--- src/rtl/mac_accumulator_if.sv ---
// mac_accumulator_if -- handshake and data bundle for mac_accumulator.
//
// Parameters:
//   SIZE       operand width of the feeding multiplier (product is 2*SIZE)
//   ACC_WIDTH  accumulator width
//
// Signals:
//   start      begin a new run (clears accumulator, counter, overflow)
//   in_valid   product presented by the producer
//   in_ready   accumulator accepts a product this cycle
//   product    unsigned product, 2*SIZE bits
//   out_valid  acc holds a completed sum
//   out_ready  consumer takes the result
//   acc        running / final unsigned sum
//   overflow   sticky overflow flag for the current run
//   busy       run in progress or result waiting
//
// Modports: master = producer/consumer side, slave = accumulator side.
interface mac_accumulator_if #(
    parameter int SIZE      = 8,
    parameter int ACC_WIDTH = 20
);
    logic                  start;
    logic                  in_valid;
    logic                  in_ready;
    logic [2*SIZE-1:0]     product;
    logic                  out_valid;
    logic                  out_ready;
    logic [ACC_WIDTH-1:0]  acc;
    logic                  overflow;
    logic                  busy;

    modport master (
        output start, in_valid, product, out_ready,
        input  in_ready, out_valid, acc, overflow, busy
    );

    modport slave (
        input  start, in_valid, product, out_ready,
        output in_ready, out_valid, acc, overflow, busy
    );
endinterface

--- src/rtl/mac_accumulator.sv ---
// mac_accumulator -- sums TERMS unsigned products from a multiplier and
// presents the total through a valid/ready handshake.
//
// Parameters:
//   SIZE       operand width of the multiplier (product is 2*SIZE bits)
//   ACC_WIDTH  accumulator width, must be >= 2*SIZE
//   TERMS      products summed per run, must be >= 1
//
// Ports:
//   clk        rising-edge clock
//   rst        synchronous active-high reset
//   bus        mac_accumulator_if.slave (start, in_valid/in_ready/product,
//              out_valid/out_ready/acc, overflow, busy)
//
// Build option:
//   MAC_ACCUMULATOR_SATURATE_EN  defined   -> acc clamps at 2^ACC_WIDTH-1
//                                undefined -> acc wraps modulo 2^ACC_WIDTH
//   The overflow flag behaves the same in both builds.
module mac_accumulator #(
    parameter int SIZE      = 8,
    parameter int ACC_WIDTH = 20,
    parameter int TERMS     = 4
) (
    input logic             clk,
    input logic             rst,
    mac_accumulator_if.slave bus
);

    if (ACC_WIDTH < 2*SIZE) begin : g_acc_width_check
        $error("mac_accumulator: ACC_WIDTH must be at least 2*SIZE");
    end
    if (TERMS < 1) begin : g_terms_check
        $error("mac_accumulator: TERMS must be at least 1");
    end

    localparam logic [1:0] IDLE  = 2'd0;
    localparam logic [1:0] ACCUM = 2'd1;
    localparam logic [1:0] DONE  = 2'd2;

    // Counter must be able to hold TERMS itself.
    localparam int CW = (TERMS < 1) ? 1 : $clog2(TERMS + 1);
    localparam logic [CW-1:0] LAST = CW'(TERMS - 1);

    logic [1:0]           state;
    logic [CW-1:0]        count;
    logic [ACC_WIDTH-1:0] acc_q;
    logic                 ovf_q;

    logic                 xfer;
    logic                 start_run;
    logic [ACC_WIDTH:0]   sum;
    logic                 carry;
    logic [ACC_WIDTH-1:0] acc_next;

    assign xfer = bus.in_valid && (state == ACCUM);

    // Start is honoured everywhere except in DONE while the result has not
    // been taken; there it would destroy an unread result.
    assign start_run = bus.start &&
                       ((state == IDLE) || (state == ACCUM) ||
                        ((state == DONE) && bus.out_ready));

    // One extra bit catches the carry out of the accumulator.
    assign sum   = {1'b0, acc_q} + (ACC_WIDTH+1)'(bus.product);
    assign carry = sum[ACC_WIDTH];

`ifdef MAC_ACCUMULATOR_SATURATE_EN
    // Once clamped, every further non-zero add carries again, so acc stays
    // pinned at all-ones for the rest of the run.
    assign acc_next = carry ? '1 : sum[ACC_WIDTH-1:0];
`else
    assign acc_next = sum[ACC_WIDTH-1:0];
`endif

    // NOTE: sequential state uses non-blocking assignments so every register
    // samples the pre-edge values regardless of statement order.
    always_ff @(posedge clk) begin
        if (rst) begin
            state <= IDLE;
            count <= '0;
            acc_q <= '0;
            ovf_q <= 1'b0;
        end else if (start_run) begin
            // Start beats a transfer in the same cycle: the product is dropped.
            state <= ACCUM;
            count <= '0;
            acc_q <= '0;
            ovf_q <= 1'b0;
        end else begin
            case (state)
                IDLE: begin
                    state <= IDLE;
                end
                ACCUM: begin
                    if (xfer) begin
                        acc_q <= acc_next;
                        ovf_q <= ovf_q | carry;
                        count <= count + 1'b1;
                        if (count == LAST) begin
                            state <= DONE;
                        end
                    end
                end
                DONE: begin
                    if (bus.out_ready) begin
                        state <= IDLE;
                    end
                end
                default: begin
                    state <= IDLE;
                end
            endcase
        end
    end

    assign bus.in_ready  = (state == ACCUM);
    assign bus.out_valid = (state == DONE);
    assign bus.busy      = (state == ACCUM) || (state == DONE);
    assign bus.acc       = acc_q;
    assign bus.overflow  = ovf_q;

endmodule

--- src/flat_wrapper.sv ---
// flat-port wrapper written by rule: the top's interface ports become plain ports
module mac_accumulator_flat 
#(
    parameter int SIZE      = 8,
    parameter int ACC_WIDTH = 20,
    parameter int TERMS     = 4
)
  (clk, rst, bus_start, bus_in_valid, bus_product, bus_out_ready, bus_in_ready, bus_out_valid, bus_acc, bus_overflow, bus_busy);
  mac_accumulator_if #(.SIZE(SIZE), .ACC_WIDTH(ACC_WIDTH)) bus_i ();
  input logic clk;
  input logic rst;
  input wire logic [$bits(bus_i.start)-1:0] bus_start;
  input wire logic [$bits(bus_i.in_valid)-1:0] bus_in_valid;
  input wire logic [$bits(bus_i.product)-1:0] bus_product;
  input wire logic [$bits(bus_i.out_ready)-1:0] bus_out_ready;
  output wire logic [$bits(bus_i.in_ready)-1:0] bus_in_ready;
  output wire logic [$bits(bus_i.out_valid)-1:0] bus_out_valid;
  output wire logic [$bits(bus_i.acc)-1:0] bus_acc;
  output wire logic [$bits(bus_i.overflow)-1:0] bus_overflow;
  output wire logic [$bits(bus_i.busy)-1:0] bus_busy;
  assign bus_i.start = bus_start;
  assign bus_i.in_valid = bus_in_valid;
  assign bus_i.product = bus_product;
  assign bus_i.out_ready = bus_out_ready;
  assign bus_in_ready = bus_i.in_ready;
  assign bus_out_valid = bus_i.out_valid;
  assign bus_acc = bus_i.acc;
  assign bus_overflow = bus_i.overflow;
  assign bus_busy = bus_i.busy;
  mac_accumulator #(.SIZE(SIZE), .ACC_WIDTH(ACC_WIDTH), .TERMS(TERMS)) u_core (.clk(clk), .rst(rst), .bus(bus_i));
endmodule
--- config.mk ---
export PLATFORM = asap7
export DESIGN_NAME = mac_accumulator_flat
export DESIGN_NICKNAME = d
export VERILOG_FILES = /design/src/rtl/mac_accumulator_if.sv /design/src/rtl/mac_accumulator.sv /design/src/flat_wrapper.sv
export SDC_FILE = /design/constraint.sdc
export NUM_CORES = 1
export LEC_CHECK = 0
export BUFFER_PORTS_ARGS = -buffer_cell BUFx2_ASAP7_75t_R
export CELL_PAD_IN_SITES_DETAIL_PLACEMENT = 2
export CELL_PAD_IN_SITES_GLOBAL_PLACEMENT = 2
export CORE_MARGIN = 1.5
export CORE_UTILIZATION = 40
export CORNER = BC
export CTS_CLUSTER_DIAMETER = 15
export DETAILED_ROUTE_END_ITERATION = 10
export GPL_TIMING_DRIVEN = 0
export PLACE_DENSITY = 0.85
export SLEW_MARGIN = 0
export SYNTH_ARGS = -nofsm -noshare
export SYNTH_HDL_FRONTEND = slang
export SYNTH_SLANG_ARGS = --single-unit
--- constraint.sdc ---
# times in ps, capacitances in fF
create_clock -name clk -period 495 [get_ports clk]
set_clock_uncertainty 10 [all_clocks]
set_input_delay 74.25 -clock clk [delete_from_list [all_inputs] [get_ports clk]]
set_output_delay 74.25 -clock clk [all_outputs]
set_load 2 [all_outputs]
==> flow_metrics.py, run 1 <==
metrics = {
    "run_status": {
        "outcome": "completed",
    },
    "route": {
        "drt_iter0_drc": 43,
        "drt_wl_total_um": 915,
        "wl_m4_um": 47,
        "drtAntennaViolNets": 0,
        "drc_errors": 0,
        "vias_per_cell": 6.915,
        "vias": 3001,
        "routed-wl-m3_um": 463,
        "dr.pass1.iters": 3,
        "wl_m2_um": 379,
        "wl_per_cell_um": 2.108,
    },
    "power_and_ir_drop": {
        "p_comb_share_pct": 31.4,
        "switching_share_pct": 34.45,
        "p_leak_nw": 29.34,
        "ir_drop_mv": 1.006,
        "pwr-share-clk_pct": 21.6,
        "p_per_area_nw_per_um2": 4094,
        "p_seq_share_pct": 47.0,
        "internal_power_w": 0.0001157,
        "p_switching_w": 0.00006084,
        "power.total_w": 0.0001766,
    },
    "timing": {
        "fin_crit_ps": 266.6,
        "worst_pin_slew_ps": 47.73,
        "finalHoldViolCount": 0,
        "final_max_slew_viol_count": 0,
        "slew_headroom_pct": 85.08,
        "rsz0062_at_grt": "false",
        "max_clock_freq_ghz": 3.751,
        "holdWs_ps": 27.39,
        "layout_setup_ws_ps": 228.4,
        "setup_viol": 0,
        "period_share_pct": 53.85,
        "finalSetupTns_ps": 0,
    },
    "floorplan": {
        "dieArea_um2": 162.6,
        "core_um2": 91.85,
        "die_h_um": 12.75,
        "die_x_um": 12.75,
        "fp-row-count": 35,
        "ios": 45,
        "start_util_pct": 41.41,
    },
    "placement": {
        "portBuffers": 38,
        "dp_hpwl_um": 738.8,
        "dp_cells": 430,
        "place_ws_ps": 194.3,
        "routabilityCongestion": 0.5363,
    },
    "clocking": {
        "cts-root-buf": "BUFx2",
        "htree_levels": 1,
        "cts_hold_buf": 0,
        "cts_resized": 0,
        "clk_path_buf_depth": 2,
        "clk_pin_slew_ps": 39,
        "clock_sinks": 26,
        "numCtsBuffers": 3,
        "insertion_delay_ps": 41,
        "tritoncts": "built",
        "cts_setup_buffers": 0,
    },
    "yosys": {
        "syn_area_per_cell_um2": 0.1181,
        "synth_flop_cell": "DFFHQNx1",
        "synth_nets": 344,
        "synth-async-reset-ratio_pct": 0,
        "yosys_warnings": 1,
        "yosysSeqAreaShare_pct": 19.93,
        "ys_ff_latch": 26,
        "synth.distinct_cells": 42,
        "netlist_area_um2": 38.04,
        "synth_area_leaders": "DFFHQNx1 20%, AND2x2 6.0%, XNOR2x2 5.9%",
        "yosys.area.top_type": "DFFHQNx1",
        "yosys.area.top_type_share_pct": 19.93,
        "syn_inst": 322,
    },
    "layout": {
        "final_common_cell": "BUFx2",
        "fillers": 656,
        "nets": 387,
        "layout_common_cells": "54 x BUFx2, 35 x INVx1, 26 x AND2x2, 26 x DFFHQNx1, 22 x NAND2x1",
        "drive_gt1_share_pct": 43.41,
        "syn2layout_area_growth_pct": 13.42,
        "num_antenna_cells": 0,
        "stdcell_count": 434,
    },
    "global_routing": {
        "grt_use_total_pct": 6.929,
        "grt_pass1_wl_um": 1503,
        "grt_max_degree": 16,
        "grt_overflow": 0,
        "grt_pass1_vias": 3046,
    },
    "worst_setup_path": {
        "cp.required_ps": 516,
        "start_kind": "flip-flop",
        "cpPeakStageDelay_ps": 48,
        "worst_setup_path_end_kind": "flip-flop",
        "crit_type": "flip-flop to flip-flop",
        "crit_family": "adder cells",
        "r2r_cells": 11,
        "path_depth": 11,
        "critPathSlowestCell": "DFFHQNx1",
        "crit_arrival_ps": 288,
        "path_buf_inv": 3,
        "crit_chain": "INVx1 > AND2x2 > FAx1 > INVx1 > MAJx2 > MAJx2 > AO21x1 > BUFx6f > XNOR2x2 > OR3x1 > AND3x1",
        "critPathMaxFanout": 8,
    },
    "hold_path": {
        "hp-class": "flip-flop to flip-flop",
        "min_path_cells": 1,
    },
    "job": {
        "max-cap-violations": 0,
    },
}
[metrics by stage]
stage          cell area (um2)  utilization, %
4_1_cts                  43.14           46.97
2_1_floorplan            38.04               -
3_5_place_dp             42.85           46.65
3_3_place_gp             42.85           46.65
6_report                 43.14           46.97
5_1_grt                  43.14           46.97
[metal layers]
| metal | vias to the layer above | GRT usage, % | part of all wire [%] |
|---|---|---|---|
| M1 | 1211 | - | - |
| M2 | 1652 | 15.25 | 41 |
| M3 | 112 | 15.13 | 51 |
| M4 | 26 | 1.475 | 5.1 |
| M5 | 0 | 1.442 | 2.7 |
| M6 | 0 | 0 | 0 |
| M7 | - | 0 | 0 |
[state kept, by name (all words and copies together), names as in the netlist]
| signal | count |
|---|---|
| u_core.bus.acc | 20 |
| u_core.count | 3 |
| u_core.state | 2 |
| u_core.bus.overflow | 1 |
[power groups by stage]
| stage | Combinational (W) | Sequential (W) | Clock [W] |
|---|---|---|---|
| after detailed placement | 0.0000557 | 0.0000860 | 0 |
| after global placement | 0.0000550 | 0.0000859 | 0 |
| after global routing | 0.0000582 | 0.0000832 | 0.0000417 |
| after floorplan | 0.0000439 | 0.0000857 | 0 |
| final | 0.0000555 | 0.0000829 | 0.0000381 |
| after CTS | 0.0000559 | 0.0000830 | 0.0000388 |
[kinds of logic after synthesis]
| kind of cell | after synthesis | synth area share (%) |
|---|---|---|
| AO/OA/AOI/OAI | 85 | 28.75 |
| XOR/XNOR | 27 | 11.42 |
| adder cells (fa/ha/maj) | 9 | 3.296 |
| buffers and inverters | 58 | 8.662 |
| flip-flops | 26 | 19.93 |
| AND/OR/NAND/NOR | 117 | 27.94 |
[worst register-to-register path: cells and delay by family (launching register included)]
kind            cells  stage delay [ps]
xor+xnor            1               24
buf+inv             3               40
flops               1               48
simple gates        3               49
compound gates      1               20
fa+ha+maj           3               66
[layout make-up]
class,count,area (um2),area share (%)
clock buffers,3,0.2187,0.5069
plain buffers,17,1.414,3.278
repair buffers,38,2.770,6.421
inverters,41,1.881,4.360
clock inverters,1,0.07290,0.1690
multi-input cells,238,27.16,62.96
flip-flops and latches,26,7.582,17.57
well taps,70,2.041,4.731
[Yosys cell counts, types with 6 or more instances]
cell      instances
AND2x2           26
AND3x1           18
AND4x1            7
AO21x1           19
AOI211x1          7
BUFx2            13
DFFHQNx1         26
INVx1            35
INVx2             6
MAJx2             8
NAND2x1          22
NOR2x1           10
OA211x2           9
OA21x2            6
OAI21x1          10
OR3x1            18
OR4x1             7
XNOR2x2          14
XOR2x2           12
[worst paths after layout]
path	from	end	slack, ps
setup reg to reg	u_core.bus.acc[0]	u_core.bus.acc[8]	228
setup / recovery	u_core.bus.acc[0]	u_core.bus.acc[8]	228
hold reg to reg	u_core.bus.overflow	u_core.bus.overflow	27
hold / removal	u_core.bus.overflow	u_core.bus.overflow	27
Power figures use the tool's default switching activity.
==> inputs of run 2 (changes only) <==
--- a/config.mk
+++ b/config.mk
@@ -9,12 +9,12 @@
 export CELL_PAD_IN_SITES_DETAIL_PLACEMENT = 2
 export CELL_PAD_IN_SITES_GLOBAL_PLACEMENT = 2
 export CORE_MARGIN = 1.5
-export CORE_UTILIZATION = 40
+export CORE_UTILIZATION = 33
 export CORNER = BC
 export CTS_CLUSTER_DIAMETER = 15
 export DETAILED_ROUTE_END_ITERATION = 10
 export GPL_TIMING_DRIVEN = 0
-export PLACE_DENSITY = 0.85
+export PLACE_DENSITY = 0.75
 export SLEW_MARGIN = 0
 export SYNTH_ARGS = -nofsm -noshare
 export SYNTH_HDL_FRONTEND = slang
==> constraint.sdc (replaced) <==
# times in ps, capacitances in fF
create_clock -name clk -period 245 [get_ports clk]
set_clock_uncertainty 10 [all_clocks]
set_input_delay 36.75 -clock clk [delete_from_list [all_inputs] [get_ports clk]]
set_output_delay 36.75 -clock clk [all_outputs]
set_load 2 [all_outputs]
==> run 2 against run 1 <==
  * The flow now finishes with violations (negative setup slack)
  * Setup slack worse by 240 ps
  * Core utilization is 8.1 points lower
  * Cell area is 1.6% higher
  * Sequential share of layout area is 0.24 points lower
  * Combinational power is 100% higher
  * Critical path depth stayed put
  * Clock-buffer cell count stayed put
  * Largest power group unchanged
==> flow_metrics.py, run 2 (synthesis gave the netlist of run 1 again) <==
metrics = {
    "run_status": {
        "outcome": "finished with violations",
        "violations": "negative setup slack",
    },
    "power_and_ir_drop": {
        "p_comb_share_pct": 30.5,
        "ir_drop_mv": 2.223,
        "pwr-share-clk_pct": 24.3,
        "switching_share_pct": 33.29,
        "p_leak_nw": 29.93,
        "p_seq_share_pct": 45.2,
        "p_per_area_nw_per_um2": 8440,
        "internal_power_w": 0.0002466,
        "p_switching_w": 0.0001231,
    },
    "worst_setup_path": {
        "cp.required_ps": 279,
        "crit_chain": "INVx2 > AND2x4 > FAx1 > INVx1 > MAJx2 > MAJx2 > AO21x1 > BUFx6f > AO21x2 > OA211x2 > AO21x2",
        "start_kind": "flip-flop",
        "crit_type": "flip-flop to flip-flop",
        "cpPeakStageDelay_ps": 45,
        "critPathMaxFanout": 8,
        "worst_setup_path_end_kind": "flip-flop",
        "critPathSlowestCell": "DFFHQNx1",
        "crit_arrival_ps": 291,
    },
    "route": {
        "wl_per_cell_um": 2.085,
        "dr.pass1.iters": 4,
        "vias_per_cell": 6.789,
        "drt_iter0_drc": 46,
        "drt_wl_total_um": 928,
        "vias": 3021,
        "drc_errors": 0,
        "drtAntennaViolNets": 0,
    },
    "timing": {
        "final_max_slew_viol_count": 0,
        "slew_headroom_pct": 84.81,
        "max_clock_freq_ghz": 3.901,
        "fin_crit_ps": 256.3,
        "holdWs_ps": 2.219,
        "worst_pin_slew_ps": 48.59,
        "rsz0062_at_grt": "true",
        "layout_setup_ws_ps": -11.33,
        "setup_viol": 6,
        "period_share_pct": 104.6,
        "finalHoldViolCount": 0,
    },
    "clocking": {
        "clk_pin_slew_ps": 23,
        "tritoncts": "built",
        "htree_levels": 1,
        "insertion_delay_ps": 42,
        "clk_path_buf_depth": 2,
        "cts-root-buf": "BUFx4",
        "clock_sinks": 26,
        "numCtsBuffers": 3,
    },
    "floorplan": {
        "core_um2": 112.6,
        "dieArea_um2": 188.7,
        "die_h_um": 13.74,
        "die_x_um": 13.74,
        "start_util_pct": 33.79,
        "fp-row-count": 39,
        "ios": 45,
    },
    "global_routing": {
        "grt_pass1_wl_um": 1478,
        "grt_overflow": 0,
        "grt_max_degree": 16,
        "grt_pass1_vias": 3019,
        "grt_use_total_pct": 5.812,
    },
    "layout": {
        "largest_reg_flops": 20,
        "drive_gt1_share_pct": 44.41,
        "final_core_util_pct": 38.91,
        "nets": 390,
        "fillers": 735,
        "layout_common_cells": "51 x BUFx2, 34 x INVx1, 25 x AND2x2, 25 x DFFHQNx1, 22 x NAND2x1",
        "stdcell_area_um2": 43.81,
        "num_antenna_cells": 0,
        "syn2layout_area_growth_pct": 15.18,
        "stdcell_count": 445,
        "final_common_cell": "BUFx2",
    },
    "placement": {
        "dp_cells": 438,
        "dp_hpwl_um": 741,
        "place_area_um2": 43.16,
        "routabilityCongestion": 0.5225,
        "place_ws_ps": -20.73,
        "portBuffers": 38,
    },
    "hold_path": {
        "hp-class": "primary input to flip-flop",
    },
    "job": {
        "max-cap-violations": 0,
    },
}
[run 2: cell count changes in the layout (fill, tap and decap cells not counted), sizes merged]
cell  previous run  this run
BUF             58        61
[run 2: worst paths after layout]
kind	startpoint	end	slack [ps]	depth (start not counted)
max	u_core.bus.acc[0]	u_core.bus.acc[18]	-11	11
min reg2reg	u_core.bus.overflow	u_core.bus.overflow	26	1
min	rst	u_core.state[0]	2	3
max reg2reg	u_core.bus.acc[0]	u_core.bus.acc[18]	-11	11
[run 2: per-stage QoR]
| step | total power [W] | TNS [ps] |
|---|---|---|
| after CTS | 0.0003739 | -30.65 |
| after global routing | 0.0003826 | -107.1 |
| after floorplan | 0.0002619 | -33.55 |
| final | 0.0003698 | -32.62 |
| after detailed placement | 0.0002865 | -112.2 |
| after global placement | 0.0002855 | -95.85 |
[run 2: final cells by class]
class | count | area, um2 | area share, %
Clock inverter | 1 | 0.07290 | 0.1664
Tap cell | 78 | 2.274 | 5.191
Inverter | 41 | 1.895 | 4.326
Clock buffer | 3 | 0.3062 | 0.6988
Multi-Input combinational cell | 238 | 27.22 | 62.13
Buffer | 17 | 1.414 | 3.228
Timing Repair Buffer | 41 | 3.033 | 6.922
Sequential cell | 26 | 7.596 | 17.34
[run 2: layer usage]
metal | GRT usage, % | wire, um
M2 | 13.13 | 401
M3 | 11.99 | 455
M4 | 1.505 | 42
M5 | 1.439 | 28
M6 | 0 | 0
M7 | 0 | 0
[run 2: what timing repair did]
| item | 4_1_cts | 5_1_grt |
|---|---|---|
| resized for setup | 0 | 1 |
| hold buffers | 0 | 0 |
| setup buffers | 3 | 0 |
| pin swaps | 1 | 0 |
| setup endpoints to repair | 9 | 10 |
[run 2: critical path: cells and delay by family, from the launching register on]
family	cells	cell delay, ps
flip-flops	1	45
adder cells (fa/ha/maj)	3	65
AND/OR/NAND/NOR	1	16
AO/OA/AOI/OAI	4	83
buffers and inverters	3	36
[run 2: power by group through the flow]
stage               Combinational, W  Sequential, W  Clock (W)
floorplan                  0.0000887       0.000173          0
global placement            0.000112       0.000174          0
detailed placement          0.000113       0.000174          0
CTS                         0.000114       0.000167  0.0000929
global route                0.000118       0.000167  0.0000969
finish                      0.000113       0.000167  0.0000898
==> inputs of run 3 (changes only) <==
--- a/config.mk
+++ b/config.mk
@@ -15,6 +15,7 @@
 export DETAILED_ROUTE_END_ITERATION = 10
 export GPL_TIMING_DRIVEN = 0
 export PLACE_DENSITY = 0.75
+export RECOVER_POWER = 100
 export SLEW_MARGIN = 0
 export SYNTH_ARGS = -nofsm -noshare
 export SYNTH_HDL_FRONTEND = slang
==> run 3 against run 2 <==
  * Setup slack barely moved
  * Flip-flop and latch count unchanged
  * Sequential share of layout area about the same
  * The flow still finishes with violations (negative setup slack)
  * Critical endpoint unchanged
  * Wire length did not move
  * Clock-buffer cell count stayed put
  * Cell area shrank 0.27%
  * First-iteration DRC count increased by 8.7%
==> flow_metrics.py, run 3 (synthesis gave the netlist of run 1 again) <==
metrics = {
    "run_status": {
        "outcome": "finished with violations",
        "violations": "negative setup slack",
    },
    "power_and_ir_drop": {
        "p_leak_nw": 29.71,
        "p_per_area_nw_per_um2": 8456,
        "ir_drop_mv": 2.223,
    },
    "timing": {
        "rsz0062_at_grt": "true",
        "setup_viol": 6,
        "fin_crit_ps": 256.3,
        "final_max_slew_viol_count": 0,
        "finalHoldViolCount": 0,
        "slew_headroom_pct": 84.81,
        "layout_setup_ws_ps": -11.33,
        "period_share_pct": 104.6,
        "max_clock_freq_ghz": 3.901,
        "worst_pin_slew_ps": 48.61,
    },
    "clocking": {
        "cts_hold_buf": 0,
        "numCtsBuffers": 3,
        "htree_levels": 1,
        "clk_pin_slew_ps": 23,
        "cts-root-buf": "BUFx4",
        "clock_sinks": 26,
        "clk_path_buf_depth": 2,
        "tritoncts": "built",
        "insertion_delay_ps": 42,
    },
    "placement": {
        "place_area_um2": 43.16,
        "portBuffers": 38,
        "routabilityCongestion": 0.5225,
        "dp_hpwl_um": 741,
    },
    "floorplan": {
        "core_um2": 112.6,
        "die_x_um": 13.74,
        "fp-row-count": 39,
        "ios": 45,
        "dieArea_um2": 188.7,
        "die_h_um": 13.74,
        "start_util_pct": 33.79,
    },
    "worst_setup_path": {
        "cp.required_ps": 279,
        "worstReg2RegEnd": "u_core.bus.acc[18]",
        "path_buf_inv": 3,
        "crit_arrival_ps": 291,
        "rrSetupSlack_ps": -11,
        "crit_chain": "INVx2 > AND2x4 > FAx1 > INVx1 > MAJx2 > MAJx2 > AO21x1 > BUFx6f > AO21x2 > OA211x2 > AO21x2",
        "cpPeakStageDelay_ps": 45,
        "critPathMaxFanout": 8,
        "start_kind": "flip-flop",
        "rr_startpoint": "u_core.bus.acc[0]",
        "crit_family": "compound AO/OA/AOI/OAI gates",
        "critPathSlowestCell": "DFFHQNx1",
        "worst_setup_path_end_kind": "flip-flop",
        "r2r_cells": 11,
        "crit_type": "flip-flop to flip-flop",
    },
    "global_routing": {
        "grt_use_total_pct": 5.812,
        "grt_max_degree": 16,
        "grt_pass1_vias": 3019,
        "grt_pass1_wl_um": 1478,
        "grt_overflow": 0,
    },
    "route": {
        "vias_per_cell": 6.784,
        "drtAntennaViolNets": 0,
        "wl_per_cell_um": 2.085,
        "vias": 3019,
        "drt_iter0_drc": 50,
        "dr.pass1.iters": 4,
        "drc_errors": 0,
        "drt_wl_total_um": 928,
    },
    "hold_path": {
        "min_from": "rst",
        "hp-class": "primary input to flip-flop",
        "hold_end": "u_core.state[0]",
        "min_path_cells": 3,
    },
    "job": {
        "max-cap-violations": 0,
    },
    "layout": {
        "drive_gt1_share_pct": 43.05,
        "num_antenna_cells": 0,
        "largest_reg_flops": 20,
        "syn2layout_area_growth_pct": 14.87,
        "nets": 390,
        "final_core_util_pct": 38.81,
        "layout_common_cells": "52 x BUFx2, 38 x INVx1, 26 x DFFHQNx1",
        "fillers": 739,
        "final_common_cell": "BUFx2",
        "stdcell_area_um2": 43.70,
    },
}
-- run 3: changes by cell type in the layout (fill, tap and decap cells not counted) --
| cell | change |
|---|---|
| INVx1 | +4 |
| INVx2 | -4 |
| BUFx4f | -1 |
| BUFx2 | +1 |
| DFFHQNx1 | +1 |
| DFFHQNx2 | -1 |
-- run 3: worst max path at each step --
| stage | endpoint | from | cells past startpoint | slack, ps |
|---|---|---|---|---|
| floorplan | u_core.bus.acc[18] | u_core.bus.acc[0] | 11 | -12 |
| global placement | u_core.bus.acc[18] | u_core.bus.acc[0] | 11 | -19 |
| detailed placement | u_core.bus.acc[18] | u_core.bus.acc[0] | 11 | -21 |
| CTS | u_core.bus.acc[18] | u_core.bus.acc[0] | 11 | -10 |
| global route | u_core.bus.acc[18] | u_core.bus.acc[0] | 11 | -20 |
| finish | u_core.bus.acc[18] | u_core.bus.acc[0] | 11 | -11 |
-- run 3: metrics by stage --
step | hold slack (ps) | setup TNS [ps] | total power [W] | instances | worst slack [ps]
global placement | 25.56 | -95.85 | 0.0002855 | 438 | -19.23
global route | 2.994 | -107.2 | 0.0003822 | 445 | -19.54
finish | 2.219 | -32.83 | 0.0003695 | 445 | -11.33
CTS | 1.380 | -30.65 | 0.0003739 | 445 | -9.911
floorplan | 24.38 | -33.55 | 0.0002619 | 322 | -11.71
detailed placement | 25.71 | -112.2 | 0.0002865 | 438 | -20.73
-- run 3: worst reg2reg max path, stage by stage (launching register included) --
cell	delay (ps)
DFFHQNx1	45
INVx2	10
AND2x4	16
FAx1	20
INVx1	11
MAJx2	21
MAJx2	23
AO21x1	19
BUFx6f	16
AO21x2	25
OA211x2	25
AO21x2	18
-- run 3: timing repair --
action / in CTS / in global routing
pin swaps: 1 / 0
resized for setup: 0 / 1
gates cloned: 0 / 0
endpoints found under the setup margin: 9 / 10
setup buffers: 3 / 0
-- run 3: per-layer routing --
| metal | wire, um | GRT usage [%] | vias to the layer above |
|---|---|---|---|
| M4 | 42 | 1.505 | 30 |
| M6 | 0 | 0 | 0 |
| M1 | - | - | 1218 |
| M5 | 27 | 1.439 | 0 |
| M7 | 0 | 0 | - |
| M3 | 456 | 11.99 | 92 |
| M2 | 401 | 13.13 | 1679 |
-- run 3: final cells by class --
cell class | count | area, um2 | area share, %
Multi-Input combinational cell | 238 | 27.22 | 62.30
Sequential cell | 26 | 7.582 | 17.35
Timing Repair Buffer | 41 | 3.033 | 6.940
Tap cell | 78 | 2.274 | 5.205
Inverter | 41 | 1.837 | 4.204
Buffer | 17 | 1.371 | 3.136
Clock buffer | 3 | 0.3062 | 0.7007
Clock inverter | 1 | 0.07290 | 0.1668
-- run 3: power by group --
part / leakage [nW] / switching [W] / internal, W / total [W]
logic: 25.2 / 0.0000613 / 0.0000513 / 0.000113
clock network: 0.277 / 0.0000577 / 0.0000321 / 0.0000899
registers: 4.27 / 0.00000392 / 0.000163 / 0.000167
